File: src/rtl/ps2_host_tx.sv
// PS/2 host-to-device transmitter: inhibit, request-to-send, clock out a
// start/data/parity/stop frame on device clock falls, then check the ACK.
//
// state     | meaning
// ----------+-----------------------------------------------------------
// IDLE      | lines released, tx_ready high, waiting for tx_valid
// INHIBIT   | PS/2 clock held low for INHIBIT_CYCLES
// RTS       | clock and data (start bit) both held low for RTS_CYCLES
// SEND      | clock released; one frame bit presented per device fall
// ACK       | stop presented; next fall samples the device ACK
// WAIT_IDLE | ACK good; wait for both lines high before reporting done
module ps2_host_tx #(
  parameter int unsigned INHIBIT_CYCLES = 5000,
  parameter int unsigned RTS_CYCLES     = 50,
  parameter int unsigned TIMEOUT_CYCLES = 1000000
) (
  input  logic       master_clk,
  input  logic       reset,
  input  logic [7:0] tx_data,
  input  logic       tx_valid,
  output logic       tx_ready,
  input  logic       ps2_clk_in,
  input  logic       ps2_data_in,
  output logic       ps2_clk_oe,
  output logic       ps2_data_oe,
  output logic       done,
  output logic       err
);

  localparam int unsigned CNT_MAX = (INHIBIT_CYCLES > RTS_CYCLES) ? INHIBIT_CYCLES : RTS_CYCLES;
  localparam int          CNT_W   = $clog2(CNT_MAX + 1);
  localparam int          TO_W    = 20;

  typedef enum logic [2:0] {
    IDLE,
    INHIBIT,
    RTS,
    SEND,
    ACK,
    WAIT_IDLE
  } state_t;

  state_t           state, state_nxt;
  logic [CNT_W-1:0] dly_cnt, dly_cnt_nxt;
  logic [TO_W-1:0]  to_cnt, to_cnt_nxt;
  logic [3:0]       bit_idx, bit_idx_nxt;
  logic [9:0]       frame, frame_nxt;
  logic             clk_oe_nxt, data_oe_nxt, done_nxt, err_nxt;
  logic             clk_meta, clk_sync, clk_prev;
  logic             data_meta, data_sync;
  logic             fall, timeout;

  assign fall     = clk_prev & ~clk_sync;
  assign timeout  = (to_cnt == TO_W'(TIMEOUT_CYCLES));
  assign tx_ready = (state == IDLE);

  always_ff @(posedge master_clk) begin
    if (reset) begin
      clk_meta    <= 1'b1;
      clk_sync    <= 1'b1;
      clk_prev    <= 1'b1;
      data_meta   <= 1'b1;
      data_sync   <= 1'b1;
      state       <= IDLE;
      dly_cnt     <= '0;
      to_cnt      <= '0;
      bit_idx     <= '0;
      frame       <= '0;
      ps2_clk_oe  <= 1'b0;
      ps2_data_oe <= 1'b0;
      done        <= 1'b0;
      err         <= 1'b0;
    end else begin
      clk_meta    <= ps2_clk_in;
      clk_sync    <= clk_meta;
      clk_prev    <= clk_sync;
      data_meta   <= ps2_data_in;
      data_sync   <= data_meta;
      state       <= state_nxt;
      dly_cnt     <= dly_cnt_nxt;
      to_cnt      <= to_cnt_nxt;
      bit_idx     <= bit_idx_nxt;
      frame       <= frame_nxt;
      ps2_clk_oe  <= clk_oe_nxt;
      ps2_data_oe <= data_oe_nxt;
      done        <= done_nxt;
      err         <= err_nxt;
    end
  end

  always_comb begin
    state_nxt   = state;
    dly_cnt_nxt = dly_cnt;
    to_cnt_nxt  = '0;
    bit_idx_nxt = bit_idx;
    frame_nxt   = frame;
    clk_oe_nxt  = ps2_clk_oe;
    data_oe_nxt = ps2_data_oe;
    done_nxt    = 1'b0;
    err_nxt     = 1'b0;

    // The watchdog only runs while the device owns the clock.
    if (state == SEND || state == ACK || state == WAIT_IDLE)
      to_cnt_nxt = fall ? '0 : to_cnt + TO_W'(1);

    unique case (state)
      IDLE: begin
        clk_oe_nxt  = 1'b0;
        data_oe_nxt = 1'b0;
        if (tx_valid) begin
          frame_nxt   = {1'b1, ~^tx_data, tx_data};
          dly_cnt_nxt = CNT_W'(INHIBIT_CYCLES - 1);
          clk_oe_nxt  = 1'b1;
          state_nxt   = INHIBIT;
        end
      end
      INHIBIT: begin
        if (dly_cnt == '0) begin
          dly_cnt_nxt = CNT_W'(RTS_CYCLES - 1);
          data_oe_nxt = 1'b1;
          state_nxt   = RTS;
        end else begin
          dly_cnt_nxt = dly_cnt - CNT_W'(1);
        end
      end
      RTS: begin
        if (dly_cnt == '0) begin
          clk_oe_nxt  = 1'b0;
          bit_idx_nxt = '0;
          to_cnt_nxt  = '0;
          state_nxt   = SEND;
        end else begin
          dly_cnt_nxt = dly_cnt - CNT_W'(1);
        end
      end
      SEND: begin
        if (timeout) begin
          clk_oe_nxt  = 1'b0;
          data_oe_nxt = 1'b0;
          err_nxt     = 1'b1;
          state_nxt   = IDLE;
        end else if (fall) begin
          data_oe_nxt = ~frame[bit_idx];
          bit_idx_nxt = bit_idx + 4'd1;
          if (bit_idx == 4'd9)
            state_nxt = ACK;
        end
      end
      ACK: begin
        if (timeout) begin
          clk_oe_nxt  = 1'b0;
          data_oe_nxt = 1'b0;
          err_nxt     = 1'b1;
          state_nxt   = IDLE;
        end else if (fall) begin
          if (data_sync) begin
            data_oe_nxt = 1'b0;
            err_nxt     = 1'b1;
            state_nxt   = IDLE;
          end else begin
            state_nxt = WAIT_IDLE;
          end
        end
      end
      WAIT_IDLE: begin
        if (timeout) begin
          clk_oe_nxt  = 1'b0;
          data_oe_nxt = 1'b0;
          err_nxt     = 1'b1;
          state_nxt   = IDLE;
        end else if (clk_sync && data_sync) begin
          done_nxt  = 1'b1;
          state_nxt = IDLE;
        end
      end
      default: begin
        clk_oe_nxt  = 1'b0;
        data_oe_nxt = 1'b0;
        state_nxt   = IDLE;
      end
    endcase
  end

endmodule

File: config.mk
export PLATFORM = asap7
export DESIGN_NAME = ps2_host_tx
export DESIGN_NICKNAME = d
export VERILOG_FILES = /design/src/rtl/ps2_host_tx.sv
export SDC_FILE = /design/constraint.sdc
export NUM_CORES = 1
export LEC_CHECK = 0
export BUFFER_PORTS_ARGS = -buffer_cell BUFx2_ASAP7_75t_R
export CAP_MARGIN = 20
export CORE_MARGIN = 1.2
export CORE_UTILIZATION = 61
export CORNER = TC
export DETAILED_ROUTE_END_ITERATION = 10
export PLACE_DENSITY_LB_ADDON = 0.15
export SKIP_LAST_GASP = 1
export SYNTH_ARGS = -nofsm -noshare
export SYNTH_HDL_FRONTEND = slang
export SYNTH_SLANG_ARGS = --single-unit
File: constraint.sdc
# times in ps, capacitances in fF
create_clock -name master_clk -period 370 [get_ports master_clk]
set_input_delay 0 -clock master_clk [delete_from_list [all_inputs] [get_ports master_clk]]
set_output_delay 0 -clock master_clk [all_outputs]
set_load 2 [all_outputs]
==> results of run 1 <==
[synth_stat cells, drive strengths merged, types with 9 or more instances]
cell	number
OR5	9
NAND2	42
AND3	25
OR3	16
DFFHQN	59
OA21	10
OA211	19
INV	27
AND2	20
BUF	22
OAI21	16
AO21	23
NOR2	11
OR2	16
[worst min-delay path, stage by stage]
cell     delay [ps]
BUFx2            15
BUFx2            20
BUFx2            18
OA211x2          30
[final timing paths]
kind | from | endpoint | slack, ps | cells after the start
worst max-delay path | to_cnt[4] | to_cnt[19] | 24 | 6
worst min-delay path | tx_data[6] | frame[6] | 4 | 4
worst max register to register | to_cnt[4] | to_cnt[19] | 24 | 6
worst min register to register | data_meta | data_sync | 45 | 1
[per-layer routing]
metal	up-vias	GRT usage [%]	share of wire [%]
M2	1795	19.6	39
M3	164	16.8	49
M1	1390	-	-
M7	-	0	0
M5	0	2.72	2.9
M6	0	0	0
M4	22	1.98	8.4
[power by group through the flow]
stage          sequential [mW]  clock [mW]  combinational, mW
3_5_place_dp             0.286           0              0.335
5_1_grt                  0.279       0.154              0.364
2_1_floorplan            0.275           0              0.312
4_1_cts                  0.277       0.148              0.345
6_report                 0.277       0.147              0.347
3_3_place_gp             0.285           0              0.332
[timing repair]
| item | CTS | global route |
|---|---|---|
| setup buffers | 0 | 0 |
| endpoints found under the hold margin | 20 | 4 |
| hold buffers | 28 | 4 |
[sequential cells by signal (all words and copies together), names as in the netlist]
| name | cells |
|---|---|
| to_cnt | 20 |
| err | 1 |
| state | 3 |
| ps2_clk_oe | 1 |
| data_meta | 1 |
| clk_meta | 1 |
| dly_cnt | 13 |
| data_sync | 1 |
| done | 1 |
| bit_idx | 4 |
| clk_prev | 1 |
| clk_sync | 1 |
| ps2_data_oe | 1 |
| frame | 10 |
[logic make-up (layout without fill, tap and decap cells)]
group                     count (synthesis)  in the layout  synth area share (%)
and+or+nand+nor                         156            156                  31.4
AOI/OAI and AO/OA                        91             91                  21.8
DFF                                      59             59                  36.8
buffers and inverters                    49            103                  6.18
xor gates and xnor gates                 11             11                  3.78
[area by class of cell]
| class | count | area (um^2) | area share [%] |
|---|---|---|---|
| multi-input combinational | 258 | 26.6 | 50.1 |
| timing repair buffer | 60 | 4.53 | 8.54 |
| sequential | 59 | 17.2 | 32.4 |
| inverter | 27 | 1.18 | 2.22 |
| clock buffer | 14 | 1.60 | 3.02 |
| clock inverter | 2 | 0.146 | 0.275 |
| tap | 62 | 1.81 | 3.41 |
[through the flow]
stage	area [um^2]	worst slack, ps	utilization, %	cells
after floorplan	46.7	25.0	-	366
after global placement	49.0	31.2	67.3	434
after detailed placement	49.0	26.1	67.3	434
after CTS	52.8	25.2	72.6	478
after global routing	53.1	18.5	73.0	482
final	53.1	23.7	73.0	482
==> results.tsv, run 1 <==
metric	value	unit
final.setup.tns	0	ps
finalPower	0.771	mW
row_count	31	
synth_top_cell_by_area	DFFHQNx1	
critical-path-top-delay-family	simple AND/OR/NAND/NOR gates	
fin_crit	346	ps
ir_worst_vdd	4.02	mV
cp.arrival	395	ps
cts_root_buf	BUFx2	
power.share.sequential	36.0	%
final_antenna_net_count	0	
power.switching	0.280	mW
comb_power_share	45.0	%
first_global_vias	3128	
worst_slew_pin_slew	151	ps
io_pins	18	
final_cell_mix	DFFHQNx1, BUFx2, NAND2x1, INVx1, AND3x1	
crit_fanout	6	
design.core.area	72.8	um^2
grt-ovfl-total	0	
slew_viol_final	0	
synth_seq_area_share	36.8	%
die_x	11.1	um
ys_ff_latch	59	
synth_area	46.7	um^2
postCtsResizedCells	0	
dpl.hpwl	570	um
hold_viol	0	
leakagePower	46.6	nW
avgSynthCellArea	0.128	um^2
routed_wirelength	819	um
yosys_warnings	1	
worstSetupPathType	register to register	
p_int	0.491	mW
finalSetupViolations	0	
synth_top_area_share	36.8	%
die_y	11.1	um
grt_max_degree	25	
power.share.clock	19.0	%
grt_usage	8.47	%
numPortBuffers	17	
postSynthCellCount	366	
slowest_delay	69	ps
n_antenna_cell	0	
num_vias	3371	
synth-main-ff-cell	DFFHQNx1	
wl_m3	403	um
hold_slack	3.77	ps
grt_first_pass_wirelength	1390	um
cts_sinks	59	
cts_made_buffers	9	
dr.pass1.iters	4	
slowest_stage	DFFHQNx1	
finClkSkew	6.47	ps
wl_per_cell	1.70	um
htreeDepth	3	
rsz0062_at_grt	no	
drive_above_1_share	37.9	%
finalCritPeriodShare	93.6	%
start_util	64.2	%
path_cells	OR5x1 -> OR3x2 -> OR3x2 -> OR5x1 -> XOR2x2 -> AND2x4	
cp-end-kind	register	
syn_to_final_growth	13.7	%
nets	428	
cp-start-kind	register	
netSwitchingFraction	36.3	%
maxSlewHeadroom	52.7	%
insertion_delay	62	ps
p_per_area	14500	nW/um^2
ys_types	35	
cts_tree	done	
fillers	388	
worst-path-buf-inv	0	
clk_path_buf_depth	2	
drc	0	
syn_nets	379	
dieArea	124	um^2
outcome	finished clean	
synthTopCellsByArea	DFFHQNx1, NAND2x1, OA211x2, AND3x1, AO21x1	
gp_congestion	0.552	
path_clk_slew	34	ps
wl_m2	322	um
viasPerCell	6.99	
crit_required	419	ps
max_freq	2890	MHz
min_path_type	primary input to register	
synth-async-reset-ratio	0	%
wl_m4	69	um
max-cap-violations	0	
drtIter0Drc	100	
No activity file was read; power rests on OpenSTA's default activity.
==> inputs of run 2 (changes only) <==
--- a/config.mk
+++ b/config.mk
@@ -7,6 +7,7 @@
 export LEC_CHECK = 0
 export BUFFER_PORTS_ARGS = -buffer_cell BUFx2_ASAP7_75t_R
 export CAP_MARGIN = 20
+export CORE_ASPECT_RATIO = 0.6
 export CORE_MARGIN = 1.2
 export CORE_UTILIZATION = 61
 export CORNER = TC
==> constraint.sdc (replaced) <==
# times in ps, capacitances in fF
create_clock -name master_clk -period 370 [get_ports master_clk]
set_input_delay 0 -clock master_clk [delete_from_list [all_inputs] [get_ports master_clk]]
set_output_delay 0 -clock master_clk [all_outputs]
set_load 0.5 [all_outputs]
==> results.tsv, run 2 (synthesis results as in run 1) <==
metric	value	unit
outcome	finished clean	
place_area	48.7	um^2
layout_setup_ws	27.3	ps
cts_root_buf	BUFx4	
regMostFlops	to_cnt	
slowest_stage	DFFHQNx1	
worstSetupPathType	register to register	
grt-ovfl-total	0	
worst_slew_pin_slew	145	ps
dpl.hpwl	593	um
hold_viol	0	
cts_sinks	59	
power.share.clock	19.7	%
insertion_delay	61	ps
routed_wirelength	845	um
finClkSkew	3.33	ps
wl_per_cell	1.84	um
cp-start-kind	register	
cp.arrival	392	ps
grt_usage	8.45	%
comb_power_share	44.2	%
design.core.area	72.8	um^2
final_antenna_net_count	0	
min_path_type	primary input to register	
row_count	24	
nets	421	
final.setup.tns	0	ps
fin_area	52.2	um^2
fillers	340	
power.share.sequential	36.1	%
largest_register_ffs	20	
critPathLaunch	to_cnt[1]	
first_global_vias	2951	
die_x	13.7	um
min-delay-start	tx_valid	
slew_viol_final	0	
ir_worst_vdd	9.97	mV
cts_tree	done	
finalSetupViolations	0	
p_per_area	14800	nW/um^2
drc	0	
p_int	0.499	mW
path_clk_slew	20	ps
drive_above_1_share	36.7	%
power.switching	0.273	mW
finalPower	0.772	mW
largestRegisters	to_cnt (20), dly_cnt (13), frame (10)	
n_antenna_cell	0	
htreeDepth	3	
place_inst	421	
final_cell_mix	DFFHQNx1, BUFx2, NAND2x1, INVx1, AND3x1	
io_pins	18	
max-cap-violations	0	
dr.pass1.iters	4	
clk_path_buf_depth	2	
num_vias	3405	
maxSlewHeadroom	54.6	%
start_util	64.2	%
numPortBuffers	17	
grt_max_degree	21	
crit_required	419	ps
syn_to_final_growth	11.8	%
die_y	9.18	um
finalCritPeriodShare	92.6	%
leakagePower	46.1	nW
crit_fanout	6	
layoutNonFillerInstCount	460	
cts_made_buffers	9	
max_freq	2920	MHz
grt_first_pass_wirelength	1390	um
regToRegStartpoint	to_cnt[1]	
fin_crit	343	ps
layout_commonest_cell	DFFHQNx1	
viasPerCell	7.40	
dieArea	126	um^2
path_cells	OR5x1 -> OR3x2 -> OR3x2 -> OR5x1 -> XOR2x2 -> AND2x4	
cp-end-kind	register	
netSwitchingFraction	35.3	%
gp_congestion	0.592	
place_ws	26.5	ps
drtIter0Drc	62	
rsz0062_at_grt	no	
slowest_delay	69	ps
postCtsResizedCells	0	
-- run 2: power groups by stage --
stage                     Combinational, mW  Clock [mW]  Sequential (mW)
final                                 0.341       0.152            0.278
after global routing                  0.359       0.160            0.280
after CTS                             0.339       0.154            0.278
after detailed placement              0.333           0            0.286
after global placement                0.331           0            0.285
after floorplan                       0.310           0            0.275
-- run 2: worst max-delay path, delay by kind of cell, from the launching register on --
family,cells,cell delay (ps)
xor gates and xnor gates,1,38
DFF,1,69
and+or+nand+nor,5,223
-- run 2: final timing paths --
kind / to / slack [ps] / depth (start not counted)
min reg2reg: data_sync / 47 / 1
max reg2reg: to_cnt[19] / 27 / 6
max: to_cnt[19] / 27 / 6
min: frame[5] / 3 / 3
-- run 2: area by class of cell --
class                           instances  area [um^2]  area share (%)
Sequential cell                        59         17.2            32.9
Timing Repair Buffer                   53         4.04            7.73
Tap cell                               48         1.40            2.68
Inverter                               27         1.18            2.26
Multi-Input combinational cell        258         26.6            50.9
Clock buffer                           15         1.79            3.43
-- run 2: per-stage QoR --
step                      util (%)  hold slack, ps
after floorplan                  -            10.1
after global placement        66.9            26.6
after detailed placement      66.9            26.5
after CTS                     71.8           0.347
after global routing          71.8           0.799
final                         71.8            3.03
-- run 2: timing repair --
item	in CTS	in global routing
hold buffers	24	0
setup buffers	0	0
hold endpoints to repair	16	0
-- run 2: per-layer routing --
metal  track usage [%]  routed length (um)  share of wire (%)  up-vias
M1                   -                   -                  -     1375
M2                22.1                 385                 46     1789
M3                12.9                 343                 41      226
M4                4.49                 106                 13       15
M5                1.86                  10                1.2        0
M6                   0                   0                  0        0
M7                   0                   0                  0        -
==> inputs of run 3 (changes only) <==
--- a/config.mk
+++ b/config.mk
@@ -12,7 +12,7 @@
 export CORE_UTILIZATION = 61
 export CORNER = TC
 export DETAILED_ROUTE_END_ITERATION = 10
-export PLACE_DENSITY_LB_ADDON = 0.15
+export PLACE_DENSITY = 0.82
 export SKIP_LAST_GASP = 1
 export SYNTH_ARGS = -nofsm -noshare
 export SYNTH_HDL_FRONTEND = slang
==> results.tsv, run 3 (synthesis results as in run 1) <==
metric	value	unit
row_count	24	
cts_root_buf	BUFx4	
insertion_delay	62	ps
wl_m2	367	um
grt-ovfl-total	0	
cts_setup_buffers	0	
fin_area	52.8	um^2
start_util	64.2	%
layout_commonest_cell	DFFHQNx1	
finalSetupViolations	0	
cts_made_buffers	9	
num_vias	3422	
cts_tree	done	
crit_required	423	ps
clk_path_buf_depth	2	
min_path_type	primary input to register	
dr.pass1.iters	4	
multi_input_area	26.6	um^2
crit_fanout	7	
io_pins	18	
syn_to_final_growth	13.0	%
cp.arrival	404	ps
path_clk_slew	22	ps
worstSetupPathType	register to register	
largestRegisters	to_cnt (20), dly_cnt (13), frame (10)	
hold_end	frame[6]	
nets	424	
hold_viol	0	
grt_usage	8.53	%
slew_viol_final	0	
finClkSkew	4.10	ps
routed_wirelength	836	um
wl_m4	106	um
cp-end-kind	register	
fin_util	72.5	%
first_global_vias	3121	
gp_congestion	0.578	
htreeDepth	3	
die_y	9.18	um
seq_area	17.2	um^2
fin_crit	350	ps
finalCritPeriodShare	94.6	%
regMostFlops	to_cnt	
dpl.hpwl	593	um
final_antenna_net_count	0	
cts_sinks	59	
n_antenna_cell	0	
viasPerCell	7.38	
numPortBuffers	17	
rsz0062_at_grt	no	
drtIter0Drc	121	
min-delay-start	tx_data[6]	
final.setup.tns	0	ps
outcome	finished clean	
ir_worst_vdd	10.4	mV
wl_m3	349	um
regToRegStartpoint	to_cnt[0]	
drc	0	
place_area	48.6	um^2
grt_first_pass_wirelength	1420	um
layoutNonFillerInstCount	464	
wl_per_cell	1.80	um
r2r_end	to_cnt[19]	
fillers	376	
grt_max_degree	28	
max-cap-violations	0	
max_freq	2860	MHz
dieArea	126	um^2
cp-start-kind	register	
worst_slew_pin_slew	164	ps
p_per_area	15100	nW/um^2
drive_above_1_share	37.3	%
die_x	13.7	um
largest_register_ffs	20	
design.core.area	72.8	um^2
hold_slack	6.48	ps
min_path_cells	4	
r2r_cells	6	
maxSlewHeadroom	48.6	%
place_inst	420	
final_cell_mix	DFFHQNx1, BUFx2, NAND2x1, INVx1, AND3x1	
r2r_setup_slack	20	ps
leakagePower	46.9	nW
==> run 3: cell count changes in the layout (fill, tap and decap cells not counted), sizes merged <==
cell  before  now
BUF       68   71
INV       27   28
==> run 3: worst max path at each step <==
stage                  to  depth (start not counted)  slack, ps       from
2_1_floorplan  to_cnt[19]                          6         25  to_cnt[1]
3_3_place_gp   to_cnt[19]                          6         24  to_cnt[0]
3_5_place_dp   to_cnt[19]                          6         18  to_cnt[0]
4_1_cts        to_cnt[19]                          6         21  to_cnt[0]
5_1_grt        to_cnt[19]                          6         15  to_cnt[0]
6_report       to_cnt[19]                          6         20  to_cnt[0]
==> run 3: area by class of cell <==
cell class                      instances  share of cell area (%)
Clock buffer                           15                    3.90
Clock inverter                          1                   0.138
Inverter                               27                    2.24
Multi-Input combinational cell        258                    50.4
Sequential cell                        59                    32.6
Tap cell                               48                    2.65
Timing Repair Buffer                   56                    8.04
==> run 3: what timing repair did <==
item / in CTS / in global routing
hold endpoints to repair: 16 / 0
hold buffers: 28 / 0
gates resized for setup: 0 / 0
==> run 3: critical path, cell delays in order (launching register included) <==
cell and delay, ps:
DFFHQNx1 77, OR5x1 64, OR3x2 42, OR3x2 45, OR5x1 56, XOR2x2 38, AND2x4 18
==> run 3: stage by stage <==
stage | total power [mW] | setup slack (ps)
after floorplan | 0.585 | 25.0
after global placement | 0.614 | 24.1
after detailed placement | 0.618 | 17.5
after CTS | 0.796 | 21.2
after global routing | 0.824 | 14.8
final | 0.797 | 19.8
==> run 3: routing by layer <==
metal / global-route usage (%) / share of wire (%) / up-vias
M7: 0 / 0 / -
M1: - / - / 1382
M6: 0 / 0 / 0
M3: 14.1 / 42 / 211
M4: 4.06 / 13 / 15
M5: 2.02 / 1.6 / 0
M2: 21.5 / 44 / 1814
==> run 3: report_power, final <==
group          switching, mW  internal [mW]  leakage [nW]
Clock                 0.0691          0.106          2.82
Combinational          0.173          0.170          31.0
Sequential            0.0347          0.244          13.1
